[src/rtl/led7_pkg.sv]
// -----------------------------------------------------------------------------
// led7_pkg
// Shared constants for the multiplexed 7-segment LED path. The display
// driver's encoder and the capture-side decoder use the same patterns, so
// encode and decode always agree.
// Segment patterns are ordered {a,b,c,d,e,f,g}, MSB = a, 1 = segment lit.
// -----------------------------------------------------------------------------
package led7_pkg;

    localparam int NUM_DIGITS = 6;

    localparam logic [6:0] SEG_0 = 7'b1111110;
    localparam logic [6:0] SEG_1 = 7'b0110000;
    localparam logic [6:0] SEG_2 = 7'b1101101;
    localparam logic [6:0] SEG_3 = 7'b1111001;
    localparam logic [6:0] SEG_4 = 7'b0110011;
    localparam logic [6:0] SEG_5 = 7'b1011011;
    localparam logic [6:0] SEG_6 = 7'b1011111;
    localparam logic [6:0] SEG_7 = 7'b1110000;
    localparam logic [6:0] SEG_8 = 7'b1111111;
    localparam logic [6:0] SEG_9 = 7'b1111011;

    localparam logic [3:0] BCD_INVALID = 4'hF;

    // Index of the set bit of a one-hot digit strobe. Callers qualify the
    // strobe with $onehot first; for other inputs the result is unused.
    function automatic logic [2:0] onehot_to_idx(input logic [NUM_DIGITS-1:0] m);
        logic [2:0] idx;
        idx = 3'd0;
        for (int i = 0; i < NUM_DIGITS; i++) begin
            if (m[i]) idx = 3'(i);
        end
        return idx;
    endfunction

endpackage

[src/rtl/led7_seg_decode.sv]
// -----------------------------------------------------------------------------
// led7_seg_decode
// Combinational segment-pattern to BCD decoder.
// Ports:
//   seg   in  7  {a,b,c,d,e,f,g}, 1 = lit
//   valid out 1  pattern is one of the ten digit glyphs
//   bcd   out 4  decoded digit, BCD_INVALID when the pattern is unknown
// -----------------------------------------------------------------------------
module led7_seg_decode
    import led7_pkg::*;
(
    input  logic [6:0] seg,
    output logic       valid,
    output logic [3:0] bcd
);

    always_comb begin
        valid = 1'b1;
        bcd   = BCD_INVALID;
        case (seg)
            SEG_0:   bcd = 4'd0;
            SEG_1:   bcd = 4'd1;
            SEG_2:   bcd = 4'd2;
            SEG_3:   bcd = 4'd3;
            SEG_4:   bcd = 4'd4;
            SEG_5:   bcd = 4'd5;
            SEG_6:   bcd = 4'd6;
            SEG_7:   bcd = 4'd7;
            SEG_8:   bcd = 4'd8;
            SEG_9:   bcd = 4'd9;
            default: valid = 1'b0;
        endcase
    end

endmodule

[src/rtl/led_display_capture.sv]
// -----------------------------------------------------------------------------
// led_display_capture
// Receive side of the multiplexed 7-segment LED interface. Samples the
// segment and digit-enable lines, waits for each strobe to settle, decodes
// the digit back to BCD and reassembles 6-digit frames. A frame is published
// when the scan wraps to a lower digit index, or after a long idle period
// when a partial frame is pending.
// Ports:
//   clk                 in   1   system clock
//   reset               in   1   synchronous, active-high
//   led_segments        in   8   async; [7:1] = a..g, [0] = dp; 1 = lit
//   led_enable_mask     in   6   async; one-hot digit strobe
//   frame_data          out 24   digit i BCD in [4i+3:4i]
//   frame_present_mask  out  6   digit i present in published frame
//   frame_decode_error  out  1   a captured digit had an unknown pattern
//   frame_valid         out  1   one-cycle pulse when frame_* update
// -----------------------------------------------------------------------------
module led_display_capture
    import led7_pkg::*;
#(
    parameter int SETTLE_CYCLES  = 4,
    parameter int TIMEOUT_CYCLES = 16384
) (
    input  logic                    clk,
    input  logic                    reset,
    input  logic [7:0]              led_segments,
    input  logic [NUM_DIGITS-1:0]   led_enable_mask,
    output logic [4*NUM_DIGITS-1:0] frame_data,
    output logic [NUM_DIGITS-1:0]   frame_present_mask,
    output logic                    frame_decode_error,
    output logic                    frame_valid
);

    localparam int         TO_W       = $clog2(TIMEOUT_CYCLES + 1);
    localparam logic [3:0] SETTLE_MAX = 4'(SETTLE_CYCLES);
    localparam logic [TO_W-1:0] TO_MAX = TO_W'(TIMEOUT_CYCLES);

    // Two-flop synchronisers plus the previous synced sample for settling.
    logic [7:0]            seg_s1_q, seg_s1_d, seg_s2_q, seg_s2_d, seg_prev_q, seg_prev_d;
    logic [NUM_DIGITS-1:0] en_s1_q, en_s1_d, en_s2_q, en_s2_d, en_prev_q, en_prev_d;

    logic [3:0]            settle_q, settle_d;
    logic [TO_W-1:0]       to_q, to_d;

    logic [4*NUM_DIGITS-1:0] acc_data_q, acc_data_d;
    logic [NUM_DIGITS-1:0]   acc_mask_q, acc_mask_d;
    logic                    acc_err_q, acc_err_d;
    logic [2:0]              last_idx_q, last_idx_d;

    logic [4*NUM_DIGITS-1:0] frame_data_q, frame_data_d;
    logic [NUM_DIGITS-1:0]   frame_mask_q, frame_mask_d;
    logic                    frame_err_q, frame_err_d;
    logic                    frame_valid_q, frame_valid_d;

    logic       same, capture, wrap, timeout;
    logic [2:0] cap_idx;
    logic       dec_valid;
    logic [3:0] dec_bcd;

    led7_seg_decode u_dec (
        .seg   (seg_s2_q[7:1]),
        .valid (dec_valid),
        .bcd   (dec_bcd)
    );

    always_comb begin
        seg_s1_d   = led_segments;
        seg_s2_d   = seg_s1_q;
        seg_prev_d = seg_s2_q;
        en_s1_d    = led_enable_mask;
        en_s2_d    = en_s1_q;
        en_prev_d  = en_s2_q;

        // dp takes part in the stability check, so a dp change starts a new
        // stable run and re-captures the (unchanged) digit value.
        same = ({seg_s2_q, en_s2_q} == {seg_prev_q, en_prev_q});

        settle_d = settle_q;
        if (!same)                     settle_d = 4'd0;
        else if (settle_q != SETTLE_MAX) settle_d = settle_q + 4'd1;

        // Fires only on the transition into SETTLE_MAX, once per stable run.
        capture = same && (settle_q == SETTLE_MAX - 4'd1) && $onehot(en_s2_q);
        cap_idx = onehot_to_idx(en_s2_q);
        wrap    = capture && (cap_idx < last_idx_q) && (acc_mask_q != '0);
        timeout = !capture && (to_q == TO_MAX) && (acc_mask_q != '0);

        acc_data_d    = acc_data_q;
        acc_mask_d    = acc_mask_q;
        acc_err_d     = acc_err_q;
        last_idx_d    = last_idx_q;
        frame_data_d  = frame_data_q;
        frame_mask_d  = frame_mask_q;
        frame_err_d   = frame_err_q;
        frame_valid_d = 1'b0;

        to_d = to_q;
        if (capture || timeout)  to_d = '0;
        else if (to_q != TO_MAX) to_d = to_q + 1'b1;

        if (wrap || timeout) begin
            frame_data_d  = acc_data_q;
            frame_mask_d  = acc_mask_q;
            frame_err_d   = acc_err_q;
            frame_valid_d = 1'b1;
            acc_data_d    = '0;
            acc_mask_d    = '0;
            acc_err_d     = 1'b0;
        end

        // On a wrap this lands in the freshly cleared accumulator, so the
        // new frame starts holding only the wrapping digit.
        if (capture) begin
            acc_data_d[{cap_idx, 2'b00} +: 4] = dec_bcd;
            acc_mask_d[cap_idx] = 1'b1;
            if (!dec_valid) acc_err_d = 1'b1;
            last_idx_d = cap_idx;
        end
    end

    always_ff @(posedge clk) begin
        if (reset) begin
            seg_s1_q      <= '0;
            seg_s2_q      <= '0;
            seg_prev_q    <= '0;
            en_s1_q       <= '0;
            en_s2_q       <= '0;
            en_prev_q     <= '0;
            settle_q      <= '0;
            to_q          <= '0;
            acc_data_q    <= '0;
            acc_mask_q    <= '0;
            acc_err_q     <= 1'b0;
            last_idx_q    <= '0;
            frame_data_q  <= '0;
            frame_mask_q  <= '0;
            frame_err_q   <= 1'b0;
            frame_valid_q <= 1'b0;
        end else begin
            seg_s1_q      <= seg_s1_d;
            seg_s2_q      <= seg_s2_d;
            seg_prev_q    <= seg_prev_d;
            en_s1_q       <= en_s1_d;
            en_s2_q       <= en_s2_d;
            en_prev_q     <= en_prev_d;
            settle_q      <= settle_d;
            to_q          <= to_d;
            acc_data_q    <= acc_data_d;
            acc_mask_q    <= acc_mask_d;
            acc_err_q     <= acc_err_d;
            last_idx_q    <= last_idx_d;
            frame_data_q  <= frame_data_d;
            frame_mask_q  <= frame_mask_d;
            frame_err_q   <= frame_err_d;
            frame_valid_q <= frame_valid_d;
        end
    end

    assign frame_data         = frame_data_q;
    assign frame_present_mask = frame_mask_q;
    assign frame_decode_error = frame_err_q;
    assign frame_valid        = frame_valid_q;

endmodule

[config.mk]
export PLATFORM = asap7
export DESIGN_NAME = led_display_capture
export DESIGN_NICKNAME = d
export VERILOG_FILES = /design/src/rtl/led7_pkg.sv /design/src/rtl/led7_seg_decode.sv /design/src/rtl/led_display_capture.sv
export SDC_FILE = /design/constraint.sdc
export NUM_CORES = 1
export LEC_CHECK = 0
export BUFFER_PORTS_ARGS = -buffer_cell BUFx2_ASAP7_75t_R
export CAP_MARGIN = 20
export CORE_MARGIN = 1.5
export CORE_UTILIZATION = 50
export CORNER = BC
export CTS_CLUSTER_DIAMETER = 15
export DETAILED_ROUTE_END_ITERATION = 16
export GPL_TIMING_DRIVEN = 1
export HOLD_SLACK_MARGIN = 6.0
export PLACE_DENSITY_LB_ADDON = 0.2
export SYNTH_ARGS = -nofsm -noshare
export SYNTH_HDL_FRONTEND = slang
export SYNTH_SLANG_ARGS = --single-unit
[constraint.sdc]
# times in ps, capacitances in fF
create_clock -name clk -period 466 [get_ports clk]
set_input_delay 46.6 -clock clk [delete_from_list [all_inputs] [get_ports clk]]
set_output_delay 46.6 -clock clk [all_outputs]
set_load 2 [all_outputs]
Yosys cells after proc, flatten, opt, wreduce, memory -nomap -nowiden --
Cells that the tools add are included.
Operators by class: bitwise operators 2, reduce and logical (&&, ||, !) cells 14, $lt $le $gt $ge 3, equal/unequal tests 16, shift-type cells 2, mux-type cells 18, add/subtract/negate cells 8
Operators with widths (count):
- 7-bit == test, second input constant | 8
- 24-bit 2-to-1 mux | 2
- 4-bit case mux with 10 select lines | 1
- 24-bit bitwise mux | 1
- 4-bit by 7-bit variable shift with 24-bit output, first input constant | 1
- 4-bit by 7-bit indexed part select with 24-bit output | 1
- 15-bit by 1-bit adder with 15-bit output, second input constant | 1
- 15-bit == test, second input constant | 1
- 15-bit inequality test, second input constant | 1
- 14-bit == test | 1
- 7-bit by 6-bit == test with 1-bit output, second input constant | 2
- 3-bit 2-to-1 mux | 4
- 6-bit 2-to-1 mux | 2
- 10-bit OR reduction | 1
- 1-bit logical AND | 7
- 1-bit 2-to-1 mux | 7
- 5-bit negation with 7-bit output | 1
- 1-bit by 1-bit adder with 2-bit output | 3
- 6-bit bitwise OR | 1
- 6-bit nonzero test | 1
- 4-bit by 1-bit adder with 4-bit output, second input constant | 1
- 4-bit by 2-bit == test with 1-bit output, second input constant | 1
- 3-bit by 4-bit < comparator with 1-bit output, second input constant | 1
- 4-bit by 3-bit inequality test with 1-bit output, second input constant | 1
- 10 further kinds | 12
Storage, ports and cells: bits of input ports 16, register bits 127, output and inout bits 32, word-level logic and storage cells 79

Logic depth before layout (Yosys ltp) --
Gate-level depths: netlist of run 1.
depth after elaboration 12, depth in mapped cells 10

Cells and area by module --
Synthesis of run 1 repeated with hierarchy kept, for this count alone.
Second synthesis, totals: cells, all modules 613, area total of the unflattened synthesis 81.998 µm²
Modules (own cells, without submodules):
- led_display_capture | times used 1, seq. area each 37.033 µm², area each 78.163 µm², cells an instance 578
- led7_seg_decode | times used 1, seq. area each 0.000 µm², area each 3.835 µm², cells an instance 35

Worst setup path after synthesis of run 1 --
Ideal clock, no wire load.
path kind register to register, start register seg_s2_q[4], in the netlist seg_prev_d[4], end register acc_data_q[16], data arrival time 261.0 ps, data required time 452.0 ps, library setup time 14.0 ps, cell stages (with the launch flop) 11, path slack 190.9 ps, cells stage by stage DFFHQNx1 -> BUFx2 -> XOR2x2 -> OR4x1 -> OR5x1 -> OR4x1 -> AND2x2 -> OR3x1 -> BUFx3 -> BUFx6f -> OAI22x1
Between the ends: longest elaborated chain between the ends 10
Ends and longest elaborated chain:
- start: declaration | line led_display_capture.sv:39 | logic [7:0] seg_s1_q, seg_s1_d, seg_s2_q, seg_s2_d, seg_prev_q, seg_prev_d;
- start signal: assignment | line led_display_capture.sv:141 | seg_s2_q <= seg_s2_d;
- parallel branches: the longest is 9 deep, another holds 4-bit by 7-bit indexed part select with 24-bit output
- 24-bit 2-to-1 mux (*) | line led_display_capture.sv:113 | if (capture) begin
- end signal: assignment | line led_display_capture.sv:148 | acc_data_q <= acc_data_d;
- end: declaration | line led_display_capture.sv:45 | logic [4*NUM_DIGITS-1:0] acc_data_q, acc_data_d;
Every way passes the cells marked *. A chain may end at the register's enable or synchronous reset.

Final worst setup path of run 1 --
start register en_s2_q[3], in the netlist en_prev_d[3], end register acc_data_q[13]
Between the ends: longest elaborated chain between the ends 12
Ends and longest elaborated chain:
- start: declaration | line led_display_capture.sv:40 | logic [NUM_DIGITS-1:0] en_s1_q, en_s1_d, en_s2_q, en_s2_d, en_prev_q, en_prev_d;
- start signal: assignment | line led_display_capture.sv:144 | en_s2_q <= en_s2_d;
- 1-bit by 1-bit adder with 2-bit output (implied by the code) | line led_display_capture.sv:83 | capture = same && (settle_q == SETTLE_MAX - 4'd1) && $onehot(en_s2_q);
- 2-bit by 2-bit adder with 3-bit output (implied by the code) | line led_display_capture.sv:83
- 3-bit by 2-bit adder with 3-bit output (implied by the code) | line led_display_capture.sv:83
- 3-bit by 1-bit == test with 1-bit output | line led_display_capture.sv:83
- 1-bit logical AND | line led_display_capture.sv:83
- 1-bit logical NOT | line led_display_capture.sv:86 | timeout = !capture && (to_q == TO_MAX) && (acc_mask_q != '0);
- 1-bit logical AND (2 in series) | line led_display_capture.sv:86
- 1-bit logical OR | line led_display_capture.sv:101 | if (wrap || timeout) begin
- 24-bit 2-to-1 mux | line led_display_capture.sv:101
- 24-bit bitwise mux | line led_display_capture.sv:114 | acc_data_d[{cap_idx, 2'b00} +: 4] = dec_bcd;
- 24-bit 2-to-1 mux (*) | line led_display_capture.sv:113
Every way passes the cells marked *; elsewhere a longest branch is shown, timed or not.

==> results of run 1 <==
-- cell families (layout without fill, tap and decap cells) --
family | after synthesis | in the layout | share of synthesized area
buffers and inverters | 118 | 172 | 0.08450
DFF | 127 | 127 | 0.4697
xor gates and xnor gates | 25 | 25 | 0.05085
and+or+nand+nor | 219 | 219 | 0.2543
adders and majority gates | 1 | 1 | 0.001664
AOI/OAI and AO/OA | 89 | 89 | 0.1391
-- final cells by class --
class / count / share of cell area
multi-input cells: 334 / 0.3943
clock buffers: 28 / 0.06361
inverters: 71 / 0.03483
flip-flops and latches: 127 / 0.4154
well taps: 92 / 0.03009
repair buffers: 69 / 0.05789
clock inverters: 4 / 0.003925
-- worst max-delay path by stage --
stage | from | endpoint | slack, ps | cells past startpoint
2_1_floorplan | seg_prev_d[4]$_SDFF_PP0_ | acc_data_q[16]$_SDFF_PP0_ | 191 | 10
3_3_place_gp | en_prev_d[3]$_SDFF_PP0_ | acc_data_q[3]$_SDFF_PP0_ | 96 | 8
3_5_place_dp | en_prev_d[3]$_SDFF_PP0_ | acc_data_q[11]$_SDFF_PP0_ | 92 | 8
4_1_cts | en_prev_d[3]$_SDFF_PP0_ | acc_data_q[13]$_SDFF_PP0_ | 92 | 7
5_1_grt | seg_prev_d[4]$_SDFF_PP0_ | acc_data_q[13]$_SDFF_PP0_ | 79 | 7
6_report | en_prev_d[3]$_SDFF_PP0_ | acc_data_q[13]$_SDFF_PP0_ | 87 | 7
-- worst reg2reg max path, stage by stage (launching register included) --
cell and delay, ps:
DFFHQNx1 62, XOR2x2 36, XNOR2x2 21, XNOR2x2 25, OR4x1 64, AND2x2 51, OR3x1 74, OAI22x1 31
-- power groups by stage --
stage	clock [W]	sequential [W]	combinational (W)
2_1_floorplan	0	0.000434	0.0000435
3_3_place_gp	0	0.000437	0.0000422
3_5_place_dp	0	0.000438	0.0000426
4_1_cts	0.000519	0.000426	0.0000454
5_1_grt	0.000533	0.000426	0.0000478
6_report	0.000514	0.000425	0.0000458
-- per-stage QoR --
step / std cells / instance area (um^2)
floorplan: 579 / 78.85
global placement: 676 / 81.90
detailed placement: 676 / 81.90
CTS: 723 / 89.01
global route: 725 / 89.16
finish: 725 / 89.16
-- cell usage in the layout (no fill, tap or decap), types with 3 or more instances in the layout --
cell type,synthesis,routed
DFFHQNx1,127,127
INVx1,71,71
BUFx2,42,68
OR3x1,54,54
NOR2x1,39,39
OA211x2,33,33
NAND2x1,29,29
AND2x2,23,23
OAI22x1,23,23
OR2x2,22,22
XOR2x2,21,21
AND3x1,17,17
OR4x1,16,16
BUFx10,0,16
OAI21x1,15,15
AND4x1,8,8
AO21x1,7,7
AOI21x1,6,6
NOR3x1,5,5
OR5x1,4,4
XNOR2x2,4,4
BUFx3,4,4
BUFx24,0,3
-- flip-flops by register name, summed over array words and instances, names as in the netlist, 8 cells and up --
| name | flops |
|---|---|
| frame_data | 24 |
| seg_s1_q | 8 |
| to_q | 15 |
| acc_data_q | 24 |
| seg_prev_q | 8 |
| seg_prev_d | 8 |
-- per-layer routing --
| layer | global-route usage | share of wire | vias to the layer above | wire length [um] |
|---|---|---|---|---|
| M7 | 0 | 0 | - | 0 |
| M6 | 0 | 0 | 0 | 0 |
| M5 | 0.02268 | 0.025 | 0 | 33 |
| M4 | 0.02335 | 0.074 | 30 | 96 |
| M3 | 0.1324 | 0.48 | 212 | 632 |
| M2 | 0.1485 | 0.42 | 2604 | 543 |
| M1 | - | - | 2005 | - |
==> reports/qor.yml, run 1 <==
ff_latch_area_um2: 37.03
nNetsFinal: 636
ctsResizeCount: 0
relSlewSlack: 0.3804
grt_pass1_vias: 4506
grt_setup_unrepaired: "no"
design_power_total_w: 0.0009855
die_area_um2: 242.0
crit_chain: "XOR2x2 > XNOR2x2 > XNOR2x2 > OR4x1 > AND2x2 > OR3x1 > OAI22x1"
syn-cell-area_um2: 78.85
ys_seq_area_frac: 0.4697
critPathKind: "register to register"
hpwl_um: 910.2
cp_num_buf_inv: 0
postCtsSetupBuffers: 0
crit_slowest_cell: "OR3x1"
cts_root_buffer: "BUFx4"
ys_seq_elements: 127
drtIter0Drc: 156
yosysWarnings: 1
yosys.area.top_type: "DFFHQNx1"
switching_share: 0.2052
worstPathMaxFanout: 18
drc: 0
hold_viol: 0
worstHoldStart: "led_enable_mask[5]"
avgViaCountPerCell: 6.691
critPathMaxStageDelay_ps: 71
numClockSinks: 127
row_count: 46
n_antenna_cell: 0
io_pins: 48
whs_path_depth: 3
finalWirelength_um: 1306
synthCells: 579
setup_viol: 0
drt-pass1-iter-count: 4
coreArea_um2: 155.6
ys_types: 27
max_freq_mhz: 2638
finClkSkew_ps: 3.899
wl_per_cell_um: 1.801
power.density_mw_per_mm2: 11050
ant_nets: 0
synthesis.nets: 595
period_share: 0.8136
htree_levels: 4
vias: 4851
synth_area_per_cell_um2: 0.1362
crit_path_frequent_cell: "XNOR2x2"
fp.dieH_um: 15.56
rrSetupSlack_ps: 87
r2r_cells: 7
synth_area_leaders: "DFFHQNx1 47%, OR3x1 6.0%, OA211x2 4.9%"
grt-ovfl-total: 0
ys.flop_type: "DFFHQNx1"
internal_power_w: 0.0007832
finalMaxSlewViolations: 0
p_leak_nw: 60.31
multi_input_area_um2: 35.15
pwr-share-clk: 0.522
worstPathRequired_ps: 512
clock_latency_ps: 61
utilization: 0.5730
n_fill_cell: 746
gp_congestion: 0.5430
cts_hold_buf: 15
drive_above_1_share: 0.3286
power.switching_w: 0.0002022
synth_common_cells: "127 x DFFHQNx1, 71 x INVx1, 54 x OR3x1, 42 x BUFx2, 39 x NOR2x1"
tightest_slew_ps: 198.3
grt_max_degree: 46
die_x_um: 15.56
period_minus_slack_ps: 379.1
status: "complete, no violations"
syn_to_final_growth_pct: 13.07
combinationalPowerShare: 0.046
synth-async-reset-ratio: 0
cpLargestDelayFamily: "simple AND/OR/NAND/NOR gates"
cts_tree: "done"
timing.rr.start: "en_prev_d[3]$_SDFF_PP0_"
synth_top_area_frac: 0.4697
yosysMostFrequentCell: "DFFHQNx1"
initial_core_util: 0.5067
p_seq_frac: 0.432
grt.total_usage: 0.06709
fin_ws_ps: 86.87
min_to: "en_s1_q[5]$_SDFF_PP0_"
cp-start-kind: "register"
end_kind: "register"
path_clk_slew_ps: 11
r2r-end: "acc_data_q[13]$_SDFF_PP0_"
hold_path_class: "input pin to register"
final.setup.tns_ps: 0
place_ws_ps: 91.71
maxCapViolations: 0
cts_buffers: 17
port_buffers: 47
ir_drop_mv: 3.270
grt_first_pass_wirelength_um: 2140
holdWs_ps: 8.830
cp.arrival_ps: 425
cts_buffer_depth: 2
Note: power is estimated with default switching activity, not from simulation.
==> run 2: changes to the inputs <==
==> constraint.sdc (replaced) <==
# times in ps, capacitances in fF
create_clock -name clk -period 325 [get_ports clk]
set_input_delay 32.5 -clock clk [delete_from_list [all_inputs] [get_ports clk]]
set_output_delay 32.5 -clock clk [all_outputs]
set_load 2 [all_outputs]
==> reports/qor.yml, run 2 (synthesis results as in run 1) <==
status: "complete, no violations"
path_clk_slew_ps: 10
power.density_mw_per_mm2: 14770
io_pins: 48
n_antenna_cell: 0
design_area_um2: 91.61
gp_congestion: 0.5369
n_fill_cell: 763
cts_root_buffer: "BUFx4"
clock_latency_ps: 61
hold_viol: 0
ctsResizeCount: 0
fp.dieH_um: 15.56
cts_buffer_depth: 2
setup_viol: 0
die_x_um: 15.56
dpl_cell_area_um2: 83.21
drtIter0Drc: 88
wl_per_cell_um: 1.765
cts_tree: "done"
htree_levels: 4
worstHoldStart: "reset"
period_minus_slack_ps: 306.9
maxCapViolations: 0
wl_m2_um: 561
numClockSinks: 127
r2r_cells: 8
timing.rr.start: "en_prev_d[1]$_SDFF_PP0_"
wl_m4_um: 85
initial_core_util: 0.5067
end_kind: "register"
finalMaxSlewViolations: 0
final.setup.tns_ps: 0
drc: 0
hpwl_um: 917.1
grt-ovfl-total: 0
syn_to_final_growth_pct: 16.18
cp.arrival_ps: 353
cts_buffers: 17
grt_setup_unrepaired: "no"
r2r-end: "acc_data_q[12]$_SDFF_PP0_"
worstPathRequired_ps: 371
port_buffers: 47
avgViaCountPerCell: 6.531
hold_path_class: "input pin to register"
tightest_slew_ps: 140.7
finalWirelength_um: 1343
place_ws_ps: 28.30
route.m3.wl_um: 669
die_area_um2: 242.0
grt_pass1_vias: 4737
holdWs_ps: 14.90
min_to: "acc_mask_q[0]$_SDFF_PP0_"
grt_first_pass_wirelength_um: 2253
finClkSkew_ps: 3.260
ant_nets: 0
ir_drop_mv: 4.383
drive_above_1_share: 0.3647
fin_ws_ps: 18.06
p_leak_nw: 62.49
final_common_cell: "DFFHQNx1"
relSlewSlack: 0.5602
whs_path_depth: 3
cp-start-kind: "register"
drt-pass1-iter-count: 4
critPathKind: "register to register"
nNetsFinal: 674
layout_common_cells: "127 x DFFHQNx1, 92 x BUFx2, 71 x INVx1, 54 x OR3x1, 39 x NOR2x1"
max_freq_mhz: 3258
vias: 4970
coreArea_um2: 155.6
rrSetupSlack_ps: 18
routed.top_layer: "M5"
grt.total_usage: 0.07082
period_share: 0.9444
design_power_total_w: 0.001353
grt_max_degree: 33
worstPathMaxFanout: 12
row_count: 46
-- run 2: cell count changes in the layout (fill, tap and decap cells not counted), sizes merged --
cell  change
INV       -2
BUF      +38
-- run 2: where the power goes --
part,total (W),switching [W],leakage [nW],internal (W)
Clock,0.000668,0.000231,4.93,0.000437
Combinational,0.0000772,0.0000378,36.7,0.0000393
Sequential,0.000608,0.00000863,20.8,0.000599
-- run 2: layout make-up --
| class | instances | area, um^2 | share of cell area |
|---|---|---|---|
| clock inverter | 2 | 0.1458 | 0.001592 |
| timing repair buffer | 107 | 8.296 | 0.09056 |
| sequential | 127 | 37.03 | 0.4043 |
| tap | 92 | 2.683 | 0.02929 |
| inverter | 71 | 3.106 | 0.03390 |
| clock buffer | 28 | 5.190 | 0.05666 |
| multi-input combinational | 334 | 35.15 | 0.3837 |
-- run 2: repair_timing --
item | in CTS | in global routing
hold buffers | 42 | 0
endpoints found under the hold margin | 14 | 0
setup buffers | 0 | 0
-- run 2: how the worst max path moves through the flow --
stage | startpoint | to | slack (ps) | cells past startpoint
floorplan | seg_prev_d[4]$_SDFF_PP0_ | acc_data_q[16]$_SDFF_PP0_ | 50 | 10
global placement | en_prev_d[1]$_SDFF_PP0_ | acc_data_q[8]$_SDFF_PP0_ | 30 | 8
detailed placement | en_prev_d[1]$_SDFF_PP0_ | frame_data[13]$_SDFFE_PP0P_ | 28 | 8
CTS | en_prev_d[1]$_SDFF_PP0_ | acc_data_q[15]$_SDFF_PP0_ | 23 | 8
global route | en_prev_d[1]$_SDFF_PP0_ | acc_data_q[15]$_SDFF_PP0_ | 13 | 8
finish | en_prev_d[1]$_SDFF_PP0_ | acc_data_q[12]$_SDFF_PP0_ | 18 | 8
-- run 2: metal layers --
metal / vias to the layer above / track usage
M2: 2679 / 0.1575
M6: 0 / 0
M3: 179 / 0.1403
M1: 2079 / -
M5: 0 / 0.02134
M4: 33 / 0.02560
M7: - / 0
-- run 2: per-stage QoR --
stage                     cells    util
after floorplan             579       -
after global placement      689  0.5348
after detailed placement    689  0.5348
after CTS                   761  0.5887
after global routing        761  0.5887
final                       761  0.5887
-- run 2: worst max-delay path, cell delays in order, from the launching register on --
cell and delay [ps]:
DFFHQNx1 56, XOR2x2 26, OR4x1 24, OR5x1 34, OR4x1 42, AND2x2 31
OR3x1 34, BUFx6f 23, OAI22x1 14
==> run 3: changes to the inputs <==
--- a/config.mk
+++ b/config.mk
@@ -14,6 +14,7 @@
 export DETAILED_ROUTE_END_ITERATION = 16
 export GPL_TIMING_DRIVEN = 1
 export HOLD_SLACK_MARGIN = 6.0
+export MAX_ROUTING_LAYER = M5
 export PLACE_DENSITY_LB_ADDON = 0.2
 export SYNTH_ARGS = -nofsm -noshare
 export SYNTH_HDL_FRONTEND = slang
==> reports/qor.yml, run 3 (synthesis results as in run 1) <==
period_share: 0.9487
final.setup.tns_ps: 0
cp.arrival_ps: 355
wl_per_cell_um: 1.722
worstPathMaxFanout: 12
drive_above_1_share: 0.3666
drt-pass1-iter-count: 6
path_clk_slew_ps: 11
avgViaCountPerCell: 6.480
multi_input_area_um2: 35.15
initial_core_util: 0.5067
status: "complete, no violations"
setup_viol: 0
p_leak_nw: 63.48
finalMaxSlewViolations: 0
worstPathRequired_ps: 372
cp-start-kind: "register"
cts_buffers: 17
layout_common_cells: "127 x DFFHQNx1, 90 x BUFx2, 71 x INVx1, 54 x OR3x1, 39 x NOR2x1"
end_kind: "register"
ff_latch_area_um2: 37.03
critPathKind: "register to register"
gp_congestion: 0.5695
n_fill_cell: 763
grt_first_pass_wirelength_um: 2199
cts_tree: "done"
htree_levels: 4
pwr-share-clk: 0.528
maxCapViolations: 0
finalWirelength_um: 1314
ctsResizeCount: 0
die_x_um: 15.56
coreArea_um2: 155.6
grt-ovfl-total: 0
cts_buffer_depth: 2
grt_max_degree: 33
syn_to_final_growth_pct: 17.38
place_ws_ps: 26.45
internal_power_w: 0.001159
combinationalPowerShare: 0.053
port_buffers: 47
hold_path_class: "input pin to register"
finClkSkew_ps: 4.567
vias: 4944
grt_pass1_vias: 4711
fin_ws_ps: 16.67
postCtsSetupBuffers: 0
n_antenna_cell: 0
grt.total_usage: 0.09020
cts_root_buffer: "BUFx4"
numClockSinks: 127
ant_nets: 0
die_area_um2: 242.0
drc: 0
ir_drop_mv: 3.820
relSlewSlack: 0.5590
final_common_cell: "DFFHQNx1"
tightest_slew_ps: 141.1
hpwl_um: 916.2
power.density_mw_per_mm2: 15670
io_pins: 48
hold_viol: 0
power.switching_w: 0.0002920
period_minus_slack_ps: 308.3
drtIter0Drc: 103
row_count: 46
switching_share: 0.2013
grt_setup_unrepaired: "no"
fp.dieH_um: 15.56
nNetsFinal: 674
clock_latency_ps: 62
max_freq_mhz: 3243
p_seq_frac: 0.419
run 3: worst max-delay path, stage by stage (launching register included):
cell      delay (ps)
DFFHQNx1          56
XOR2x2            26
OR4x1             24
OR5x1             35
OR4x1             42
AND2x2            31
OR3x1             34
BUFx6f            23
OAI22x1           15
run 3: final cells by class:
type,count,area share
clock inverters,3,0.002678
inverters,71,0.03355
flip-flops and latches,127,0.4001
multi-input cells,334,0.3798
well taps,92,0.02899
repair buffers,107,0.08963
clock buffers,29,0.06522
run 3: timing repair:
item                       CTS  global route
hold buffers                42             0
setup endpoints to repair    0             0
hold endpoints to repair    14             0
run 3: path summary, 6_finish.rpt:
| path | slack (ps) | to | cells after the start | from |
|---|---|---|---|---|
| setup / recovery | 17 | acc_data_q[15]$_SDFF_PP0_ | 8 | en_prev_d[1]$_SDFF_PP0_ |
| hold / removal | 15 | acc_mask_q[0]$_SDFF_PP0_ | 3 | reset |
| setup reg to reg | 17 | acc_data_q[15]$_SDFF_PP0_ | 8 | en_prev_d[1]$_SDFF_PP0_ |
| hold reg to reg | 32 | seg_prev_d[7]$_SDFF_PP0_ | 1 | seg_s1_q[7]$_SDFF_PP0_ |
run 3: power by group through the flow:
stage / Combinational [W] / Sequential (W) / Clock, W
after CTS: 0.0000771 / 0.000608 / 0.000773
after detailed placement: 0.0000662 / 0.000625 / 0
after floorplan: 0.0000624 / 0.000622 / 0
after global placement: 0.0000657 / 0.000625 / 0
after global routing: 0.0000808 / 0.000608 / 0.000793
final: 0.0000771 / 0.000608 / 0.000766
run 3: through the flow:
step / hold WS, ps / power (W) / area [um^2] / cells / utilization
CTS: 13.60 / 0.001458 / 92.55 / 763 / 0.5948
detailed placement: 33.06 / 0.0006913 / 83.21 / 689 / 0.5348
floorplan: 32.84 / 0.0006841 / 78.85 / 579 / -
global route: 14.10 / 0.001482 / 92.55 / 763 / 0.5948
global placement: 32.97 / 0.0006906 / 83.21 / 689 / 0.5348
finish: 15.05 / 0.001451 / 92.55 / 763 / 0.5948
run 3: metal layers:
| metal | up-vias | global-route usage | wire, um |
|---|---|---|---|
| M1 | 2081 | - | - |
| M2 | 2676 | 0.1571 | 573 |
| M3 | 148 | 0.1350 | 637 |
| M4 | 39 | 0.02318 | 70 |
| M5 | 0 | 0.02318 | 32 |
| M6 | 0 | - | 0 |
| M7 | - | - | 0 |
